[config.mk]
export PLATFORM = asap7
export DESIGN_NAME = spi_log_arbiter
export DESIGN_NICKNAME = d
export VERILOG_FILES = /design/src/rtl/spi_log_arbiter.sv
export SDC_FILE = /design/constraint.sdc
export NUM_CORES = 1
export LEC_CHECK = 0
export ABC_CLOCK_PERIOD_IN_PS = 230
export BUFFER_PORTS_ARGS = -buffer_cell BUFx2_ASAP7_75t_R
export CORE_AREA = 1.5 1.5 13.4 13.6
export CORNER = BC
export DETAILED_ROUTE_END_ITERATION = 10
export DIE_AREA = 0 0 14.9 15.1
export PLACE_DENSITY = 0.76
export SLEW_MARGIN = 0
export SYNTH_ARGS = -nofsm -noshare
export SYNTH_HDL_FRONTEND = slang
export SYNTH_SLANG_ARGS = --single-unit
export TNS_END_PERCENT = 20
[constraint.sdc]
# times in ps, capacitances in fF
create_clock -name clk -period 230 [get_ports clk]
set_input_delay 23 -clock clk [delete_from_list [all_inputs] [get_ports clk]]
set_output_delay 23 -clock clk [all_outputs]
set_load 0.5 [all_outputs]
[src/rtl/spi_log_arbiter.sv]
// spi_log_arbiter
//
// Captures the first HDR_BYTES bytes of each SPI transaction. Each record is
// optionally prefixed with a free-running timestamp, MSB first. All-zero
// headers can be dropped. Records are serialised onto the UART TX byte
// stream, with a single-byte user command buffer merged in at lower priority.
//
// Handshake: a byte moves to the UART in exactly the cycle where
// uart_txd_strobe=1. The strobe is only raised while uart_txd_ready=1, and
// uart_txd is valid in that same cycle. user_txd_strobe is accepted only while
// user_txd_ready=1; strobes seen at other times are ignored.
//
// Ports:
//   clk, reset             system clock, synchronous active-high reset
//   log_enable             allow new transactions to be logged
//   spi_rx_strobe/cmd/data received SPI byte (cmd marks first of transaction)
//   user_txd_strobe/data   user byte in; user_txd_ready = buffer empty
//   uart_txd/_strobe       byte and write strobe to the UART FIFO
//   uart_txd_ready         UART FIFO can take a byte this cycle
//   drop_count/drop_clear  saturating count of lost transactions, and its clear
module spi_log_arbiter #(
  parameter int HDR_BYTES   = 4,
  parameter int TS_BITS     = 16,
  parameter int FILTER_ZERO = 1,
  parameter int DROP_BITS   = 8
) (
  input  logic                 clk,
  input  logic                 reset,
  input  logic                 log_enable,
  input  logic                 spi_rx_strobe,
  input  logic                 spi_rx_cmd,
  input  logic [7:0]           spi_rx_data,
  input  logic                 user_txd_strobe,
  input  logic [7:0]           user_txd_data,
  output logic                 user_txd_ready,
  output logic [7:0]           uart_txd,
  output logic                 uart_txd_strobe,
  input  logic                 uart_txd_ready,
  output logic [DROP_BITS-1:0] drop_count,
  input  logic                 drop_clear
);

  localparam int TSB       = TS_BITS / 8;
  localparam int REC_BYTES = TSB + HDR_BYTES;
  localparam int TSW       = (TS_BITS > 0) ? TS_BITS : 1;
  localparam int HW        = (HDR_BYTES > 1) ? $clog2(HDR_BYTES) : 1;
  localparam int EW        = (REC_BYTES > 1) ? $clog2(REC_BYTES) : 1;

  // CAPTURE corresponds to log_this; PENDING corresponds to rec_pending.
  typedef enum logic [1:0] {
    REC_IDLE    = 2'd0,
    REC_CAPTURE = 2'd1,
    REC_PENDING = 2'd2
  } rec_state_t;

  rec_state_t           state_q, state_d;
  logic [TSW-1:0]       ts_q;
  logic [TSW-1:0]       ts_latch_q;
  logic [7:0]           hdr_q [HDR_BYTES];
  logic [HW-1:0]        idx_q;
  logic [EW-1:0]        emit_q;
  logic                 user_pending_q;
  logic [7:0]           user_byte_q;
  logic [7:0]           uart_txd_q;
  logic [DROP_BITS-1:0] drop_q;

  logic       cmd_stb, cmd_accept, drop_inc, hdr_wr, hdr_last;
  logic       hdr_zero, rec_filtered, rec_active, rec_send, rec_last;
  logic       user_send, tx_send;
  logic [7:0] rec_byte, tx_byte;
  logic [31:0] ts_ext;
  logic [HW-1:0] hsel;
  int         e;

  assign cmd_stb    = spi_rx_strobe && spi_rx_cmd;
  assign cmd_accept = cmd_stb && log_enable && (state_q != REC_PENDING) && uart_txd_ready;
  assign drop_inc   = cmd_stb && log_enable && ((state_q == REC_PENDING) || !uart_txd_ready);
  assign hdr_wr     = spi_rx_strobe && !spi_rx_cmd && (state_q == REC_CAPTURE);
  assign hdr_last   = hdr_wr && (idx_q == HW'(HDR_BYTES - 1));

  always_comb begin
    hdr_zero = 1'b1;
    for (int i = 0; i < HDR_BYTES; i++) begin
      if (hdr_q[i] != 8'h00) hdr_zero = 1'b0;
    end
  end

  // The header is frozen while pending, so the filter result stays stable
  // and the record drops out in its first pending cycle.
  assign rec_filtered = (state_q == REC_PENDING) && (FILTER_ZERO != 0) && hdr_zero;
  assign rec_active   = (state_q == REC_PENDING) && !rec_filtered;
  assign rec_send     = !reset && rec_active && uart_txd_ready;
  assign rec_last     = rec_send && (emit_q == EW'(REC_BYTES - 1));
  // While a record is active, no user byte can be sent, so records are never
  // interleaved with user bytes.
  assign user_send    = !reset && user_pending_q && uart_txd_ready && !rec_active;
  assign tx_send      = rec_send || user_send;

  // Byte select within the record: timestamp bytes MSB first, then header.
  always_comb begin
    e        = int'(emit_q);
    ts_ext   = 32'(ts_latch_q);
    hsel     = HW'(e - TSB);
    rec_byte = 8'(ts_ext >> (8 * (TSB - 1 - e)));
    if (e >= TSB) rec_byte = hdr_q[hsel];
  end

  assign tx_byte = rec_send ? rec_byte : user_byte_q;

  // Record FSM: next-state logic
  always_comb begin
    state_d = state_q;
    case (state_q)
      REC_IDLE, REC_CAPTURE: begin
        if (cmd_stb) begin
          // A new command always ends any partial capture; it only starts a
          // fresh one if accepted.
          if (cmd_accept) state_d = (HDR_BYTES == 1) ? REC_PENDING : REC_CAPTURE;
          else            state_d = REC_IDLE;
        end else if (hdr_last) begin
          state_d = REC_PENDING;
        end
      end
      REC_PENDING: begin
        if (rec_filtered || rec_last) state_d = REC_IDLE;
      end
      default: state_d = REC_IDLE;
    endcase
  end

  // Record FSM: state register
  always_ff @(posedge clk) begin
    if (reset) state_q <= REC_IDLE;
    else       state_q <= state_d;
  end

  always_ff @(posedge clk) begin
    if (reset) begin
      ts_q           <= '0;
      idx_q          <= '0;
      emit_q         <= '0;
      user_pending_q <= 1'b0;
      uart_txd_q     <= 8'h00;
      drop_q         <= '0;
    end else begin
      ts_q <= ts_q + 1'b1;

      if (cmd_accept) begin
        hdr_q[0]   <= spi_rx_data;
        ts_latch_q <= ts_q;
        idx_q      <= HW'(1);
      end else if (hdr_wr) begin
        hdr_q[idx_q] <= spi_rx_data;
        idx_q        <= idx_q + 1'b1;
      end

      if (rec_last || rec_filtered) emit_q <= '0;
      else if (rec_send)            emit_q <= emit_q + 1'b1;

      if (user_send) begin
        user_pending_q <= 1'b0;
      end else if (user_txd_strobe && !user_pending_q) begin
        user_pending_q <= 1'b1;
        user_byte_q    <= user_txd_data;
      end

      if (tx_send) uart_txd_q <= tx_byte;

      if (drop_clear)                          drop_q <= '0;
      else if (drop_inc && (drop_q != '1))     drop_q <= drop_q + 1'b1;
    end
  end

  assign uart_txd_strobe = tx_send;
  assign uart_txd        = tx_send ? tx_byte : uart_txd_q;
  assign user_txd_ready  = !user_pending_q;
  assign drop_count      = drop_q;

endmodule

==> results of run 1 <==
what timing repair did:
action / CTS / global route
setup buffers: 4 / 2
cloned: 0 / 2
endpoints found under the hold margin: 47 / 1
hold buffers: 31 / 1
resized for setup: 8 / 6
setup endpoints to repair: 9 / 9
pin swaps: 14 / 8
cells by family (layout without fill, tap and decap cells):
logic type / after synthesis / in the layout
AOI/OAI and AO/OA: 145 / 145
xor gates and xnor gates: 12 / 12
buffers and inverters: 52 / 173
DFF: 96 / 96
and+or+nand+nor: 192 / 194
how the worst min path moves through the flow:
stage / cells past startpoint / end / slack (ps) / startpoint
finish: 3 / hdr_q[0][2]$_DFFE_PP_ / 2 / spi_rx_data[2]
global route: 3 / hdr_q[0][2]$_DFFE_PP_ / 0.04 / spi_rx_data[2]
CTS: 3 / hdr_q[2][6]$_DFFE_PP_ / 0.5 / spi_rx_data[6]
detailed placement: 2 / drop_count[7]$_SDFFE_PP0P_ / 33 / drop_clear
global placement: 2 / drop_count[7]$_SDFFE_PP0P_ / 33 / drop_clear
floorplan: 1 / drop_count[7]$_SDFFE_PP0P_ / 19 / drop_clear
worst min-delay path: stages:
cell	delay, ps
BUFx2	10
BUFx2	16
AO21x1	16
sequential cells by signal, summed over array words and instances, names as in the netlist:
| name | flops |
|---|---|
| uart_txd_q | 8 |
| hdr_q | 32 |
| ts_q | 16 |
| user_pending_q | 1 |
| idx_q | 2 |
| user_byte_q | 8 |
| state_q | 2 |
| ts_latch_q | 16 |
| emit_q | 3 |
| drop_count | 8 |
synthesized netlist by cell type, drive strengths merged:
cell	number	area (um^2)
XNOR2	7	1.14
AO32	1	0.117
AOI21	19	2.22
AOI22	2	0.292
DFFHQN	96	28.0
OAI21	14	1.63
AND4	13	1.34
OR3	13	1.20
OA211	10	1.17
INV	26	1.14
AOI211	7	1.22
BUF	26	1.98
AND5	6	0.700
AO33	1	0.146
OR5	4	0.481
AND2	54	4.72
OR4	3	0.306
NAND3	1	0.160
NAND2	21	1.84
NOR2	38	3.38
OR2	14	1.25
XOR2	5	0.802
AO22	6	0.787
AND3	25	2.19
OA21	21	2.14
AO21	64	5.60
power groups by stage:
| stage | sequential [mW] | combinational [mW] | clock (mW) |
|---|---|---|---|
| 2_1_floorplan | 0.792 | 0.161 | 0 |
| 3_3_place_gp | 0.787 | 0.229 | 0 |
| 3_5_place_dp | 0.788 | 0.231 | 0 |
| 4_1_cts | 0.763 | 0.245 | 0.367 |
| 5_1_grt | 0.766 | 0.257 | 0.385 |
| 6_report | 0.762 | 0.246 | 0.366 |
routing by layer:
metal,vias to the layer above,share of wire,global-route usage
M7,-,0,0
M6,0,0,0
M5,0,0.023,0.0213
M4,21,0.095,0.0198
M3,255,0.47,0.139
M2,2538,0.41,0.169
M1,1955,-,-
cell type report:
cell class | count | area [um^2]
clock buffer | 10 | 0.991
clock inverter | 6 | 0.860
fill | 689 | 61.7
inverter | 26 | 1.14
multi-input combinational | 351 | 35.3
sequential | 96 | 28.0
tap | 88 | 2.57
timing repair buffer | 131 | 10.5
==> out/summary.txt, run 1 <==
total non-filler cell area in the finished layout: 79.4 um^2
post-CTS clock slew at the launch and capture registers of the worst setup and hold paths: 22 ps
Max Fanout on Critical Path: 4
clock sink count: 96
clock skew: 3.82 ps
Cell Count Post-Placement: 652
startpoint types: flop
worst flop-to-flop path startpoint: state_q[0]$_SDFFE_PP0P_
effective utilization at floorplan: 0.467
Final Cycle Share: 1.18
crit-path cells: AND4x1, AND5x1, AND4x2, OR2x6, OA211x2, OR2x2, BUFx3
post-synthesis average cell area: 0.133 um^2
HPWL reported at the end of detailed placement: 979 um
clock buffers created by TritonCTS: 9
sequential power share: 0.555
worst slack at placement: 2.79 ps
routed length on M2: 536 um
XOR/XNOR share of the synthesized area: 0.0294
switching share of power: 0.279
vias in the first global route: 4520
fraction of the mapped netlist area in simple logic gates: 0.266
Largest stage delay, worst path: 42 ps
count of nets left with antenna violations after detail routing: 0
Combinational Power Share: 0.179
endpoint of the worst register-to-register path: drop_count[7]$_SDFFE_PP0P_
P&R area growth vs syn: 20.4%
setup slack, reg-to-reg: 8 ps
final standard cell utilization of the core: 0.563
crit path max-delay cell type: DFFHQNx1
required time of the worst setup path: 207 ps
post-synthesis sequential element count: 96
yosys warns: 1
dpl cell area: 74.1 um^2
Die Span Y: 15.1 um
maximum VDD drop: 3960 uV
first-pass GRT wire length: 2.13 mm
post-layout worst setup margin: -42.1 ps
Sum Neg Setup Slack: -363 ps
WL M4: 125 um
Post-route DRC: 0
global routing usage summed across all routing layers: 0.0719
status: finished with violations
cell area after synthesis: 65.9 um^2
Critical Path Start: hdr_q[3][1]$_DFFE_PP_
remaining global-route overflow: 0
detailed router's first-iteration violation count: 86
routed wire length: 1.31 mm
total number of vias: 4769
Tightest Pin Transition: 77.6 ps
Boundary Pins: 42
clock latency reported for the late side of the worst-skew pair: 51 ps
share of total power in the clock network: 0.266
post-layout total power: 1.37 mW
hold violation count in the final report: 0
clock period minus final worst setup slack: 272 ps
CTS Buffer Depth: 2
area fraction in compound gates after synthesis: 0.232
Maximum Capacitance Violations: 0
total of buffers placed on input and output ports: 41
Lkg Pwr: 53.3 nW
post-synthesis cell count: 497
pin count of the biggest net entering global routing: 30
count of distinct cell types in the synthesized netlist: 35
Switch Pwr: 0.384 mW
most common cell after layout, fill and taps aside: DFFHQNx1
worst hold path class: in -> reg
CTS tree: built
adder and majority cell fraction of the synthesized area: 0
die boundary width: 14.9 um
length of routed M3 wiring: 620 um
max-slew violation count: 0
Setup CP Type: reg -> out
type of destination of the critical path: output pin
first-pass iteration count of the detailed router: 2
core footprint: 141 um^2
most frequent cells in the layout: DFFHQNx1, BUFx2, BUFx3, AO21x1, AND2x2
final setup violation count: 9
Crit path max-delay family: simple AND/OR/NAND/NOR gates
ant diodes: 0
unrepaired setup endpoints after global routing: true
fraction of final layout cells with drive strength greater than 1: 0.429
Placer Congestion: 0.532
worst-case reg-to-reg path depth: 7
average vias per placed instance: 6.74
library cell used as clock root buffer: BUFx4
Avg WL per Cell: 1.85 um
Critical Path AT: 249 ps
syn_nets: 521
maximum clock frequency: 3.67 GHz
placement row count: 44
combinational family with the most area after synthesis: simple AND/OR/NAND/NOR gates
failing checks: negative setup slack
capturing instance or port of the critical path: uart_txd[7]
maximum level of the CTS H-tree: 3
final instance count without filler cells: 708
power per unit of standard cell area: 17300 nW/um^2
worst rel slew slack: 0.757
internal power summed over all cells: 0.990 mW
worst hold slack after final layout: 2.05 ps
Layout Nets: 639
fraction of the yosys area taken by sequential cells: 0.424
buffers plus inverters on the worst setup path: 1
die outline area: 225 um^2
Critical Path Stages: 7
Power figures use the tool's default switching activity.
==> run 2, diff against run 1 <==
==> constraint.sdc (replaced) <==
# times in ps, capacitances in fF
create_clock -name clk -period 230 [get_ports clk]
set_input_delay 23 -clock clk [delete_from_list [all_inputs] [get_ports clk]]
set_output_delay 23 -clock clk [all_outputs]
set_load 5 [all_outputs]
==> out/summary.txt, run 2 (synthesized netlist as in run 1, its figures left out) <==
worst min-delay path startpoint: spi_rx_data[2]
routed wire length: 1.32 mm (+0.61%)
vias in the first global route: 4735 (+4.8%)
Switch Pwr: 0.389 mW (+1.3%)
Critical Path Start: hdr_q[1][3]$_DFFE_PP_
maximum VDD drop: 5020 uV (+27%)
area taken by multi-input logic gates: 35.3 um^2 (about the same)
clock sink count: 96 (unchanged)
Post-route DRC: 0 (unchanged)
Boundary Pins: 42 (unchanged)
startpoint types: flop
internal power summed over all cells: 1.13 mW (+14%)
Largest stage delay, worst path: 48 ps (+6 ps)
crit-path cells: AND4x1, AND5x1, AND5x1, NAND3x1, OA211x2, OR2x2, BUFx6f
effective utilization at floorplan: 0.467 (unchanged)
first-pass iteration count of the detailed router: 3 (+1)
worst-case reg-to-reg path depth: 7 (unchanged)
worst rel slew slack: 0.752 (-0.00507)
die outline area: 225 um^2 (unchanged)
pin count of the biggest net entering global routing: 30 (unchanged)
Max Fanout on Critical Path: 6 (+2)
WL M4: 127 um (+1.6%)
buffers plus inverters on the worst setup path: 1 (unchanged)
worst flop-to-flop path startpoint: state_q[0]$_SDFFE_PP0P_
CTS Buffer Depth: 2 (unchanged)
Worst path most repeated cell: AND5x1
Layout Nets: 648 (+1.4%)
share of total power in the clock network: 0.327 (+0.061)
hold path depth: 3 (unchanged)
clock buffers created by TritonCTS: 9 (unchanged)
clock period minus final worst setup slack: 275 ps (+2.91 ps)
routed length on M2: 530 um (-1.1%)
sequential cell area: 28.0 um^2 (unchanged)
status: finished with violations
HPWL reported at the end of detailed placement: 971 um (-0.80%)
unrepaired setup endpoints after global routing: true
worst hold path class: in -> reg
most common cell after layout, fill and taps aside: DFFHQNx1
ant diodes: 0 (unchanged)
sequential power share: 0.502 (-0.053)
count of nets left with antenna violations after detail routing: 0 (unchanged)
hold violation count in the final report: 0 (unchanged)
post-layout worst setup margin: -45.0 ps (-2.91 ps)
final instance count without filler cells: 717 (+1.3%)
required time of the worst setup path: 207 ps (about the same)
detailed router's first-iteration violation count: 92 (+7.0%)
Crit path max-delay family: simple AND/OR/NAND/NOR gates
crit path max-delay cell type: DFFHQNx1
power per unit of standard cell area: 18600 nW/um^2 (+7.4%)
Final Cycle Share: 1.20 (+0.0126)
Cell Count Post-Placement: 659 (+1.1%)
max-slew violation count: 0 (unchanged)
length of routed M3 wiring: 638 um (+2.9%)
Die Span Y: 15.1 um (unchanged)
post-CTS clock slew at the launch and capture registers of the worst setup and hold paths: 24 ps (+2 ps)
library cell used as clock root buffer: BUFx4
clock latency reported for the late side of the worst-skew pair: 51 ps (about the same)
failing checks: negative setup slack
dpl cell area: 74.7 um^2 (+0.91%)
maximum clock frequency: 3.64 GHz (-1.1%)
type of destination of the critical path: output pin
Tightest Pin Transition: 79.2 ps (+1.62 ps)
fraction of final layout cells with drive strength greater than 1: 0.439 (+0.00976)
Setup CP Type: reg -> out
total non-filler cell area in the finished layout: 81.6 um^2 (+2.8%)
Avg WL per Cell: 1.84 um (-0.65%)
final setup violation count: 9 (unchanged)
Maximum Capacitance Violations: 0 (unchanged)
setup slack, reg-to-reg: 8 ps (about the same)
number of flip-flops under the largest register name: 32 (unchanged)
core footprint: 141 um^2 (unchanged)
Combinational Power Share: 0.171 (-0.008)
CTS tree: built
placement row count: 44 (unchanged)
total number of vias: 4887 (+2.5%)
Lkg Pwr: 56.0 nW (+5.0%)
global routing usage summed across all routing layers: 0.0739 (+0.00197)
most frequent cells in the layout: DFFHQNx1, BUFx2, AO21x1, BUFx3, AND2x2
maximum level of the CTS H-tree: 3 (unchanged)
register with the highest flop count: hdr_q
switching share of power: 0.256 (-0.0229)
remaining global-route overflow: 0 (unchanged)
clock skew: 3.65 ps (-0.167 ps)
total of buffers placed on input and output ports: 41 (unchanged)
Critical Path AT: 252 ps (+3 ps)
filler instances: 693 (+0.58%)
P&R area growth vs syn: 23.8%
biggest regs: hdr_q x32, ts_latch_q x16, ts_q x16
average vias per placed instance: 6.82 (+1.2%)
worst slack at placement: -4.15 ps (-6.94 ps)
die boundary width: 14.9 um (unchanged)
endpoint of the worst register-to-register path: drop_count[7]$_SDFFE_PP0P_
Placer Congestion: 0.556 (+4.4%)
first-pass GRT wire length: 2.20 mm (+3.1%)
endpoint of the worst hold-timing path: hdr_q[0][2]$_DFFE_PP_
-- run 2: cell types whose count changed in the layout (fill, tap and decap cells not counted) --
cell	previous run	this run
BUFx6f	0	12
BUFx3	65	61
BUFx24	0	2
INVx6	2	0
BUFx12	0	1
BUFx2	66	67
BUFx4f	1	0
INVx3	1	0
INVx5	2	3
NAND2x1	21	20
NAND2x2	0	1
OR2x2	12	13
OR2x6	3	2
-- run 2: cell type report --
| cell class | count | share of cell area |
|---|---|---|
| multi-input cells | 351 | 0.432 |
| clock buffers | 12 | 0.0248 |
| inverters | 26 | 0.0139 |
| clock inverters | 4 | 0.00804 |
| repair buffers | 140 | 0.147 |
| flip-flops and latches | 96 | 0.343 |
| well taps | 88 | 0.0314 |
-- run 2: timing repair --
action | in CTS | in global routing
cloned | 2 | 0
gates resized for setup | 35 | 0
hold buffers | 31 | 4
setup buffers | 5 | 0
endpoints found under the setup margin | 9 | 9
pin swaps | 17 | 2
endpoints found under the hold margin | 47 | 8
-- run 2: worst max-delay path by stage --
stage	end	cells after the start
floorplan	uart_txd[6]	7
global placement	uart_txd[2]	7
CTS	uart_txd[4]	8
detailed placement	uart_txd[2]	7
finish	uart_txd[4]	7
global route	uart_txd[4]	8
-- run 2: per-layer routing --
| layer | up-vias | part of all wire | track usage |
|---|---|---|---|
| M1 | 1972 | - | - |
| M2 | 2638 | 0.40 | 0.169 |
| M3 | 255 | 0.48 | 0.146 |
| M4 | 22 | 0.096 | 0.0262 |
| M5 | 0 | 0.017 | 0.0177 |
| M6 | 0 | 0 | 0 |
| M7 | - | 0 | 0 |
-- run 2: worst reg2reg max path: stages, from the launching register on --
cell,delay [ps]
DFFHQNx1,53
INVx1,13
OA21x2,24
OR5x1,49
OR2x2,28
OR3x1,23
AOI211x1,11
BUFx2,15
-- run 2: stage by stage --
step	hold WS, ps	util	setup TNS [ps]	power, mW
6_report	1.00	0.579	-380	1.52
5_1_grt	0.00348	0.579	-456	1.55
4_1_cts	0.195	0.576	-384	1.52
3_5_place_dp	33.9	0.530	-21.3	1.03
3_3_place_gp	33.2	0.530	-8.16	1.02
2_1_floorplan	18.8	-	0	0.960
-- run 2: power groups by stage --
| stage | combinational, mW | sequential (mW) | clock [mW] |
|---|---|---|---|
| floorplan | 0.167 | 0.793 | 0 |
| global route | 0.271 | 0.765 | 0.515 |
| finish | 0.260 | 0.761 | 0.495 |
| detailed placement | 0.239 | 0.787 | 0 |
| global placement | 0.237 | 0.787 | 0 |
| CTS | 0.258 | 0.761 | 0.498 |
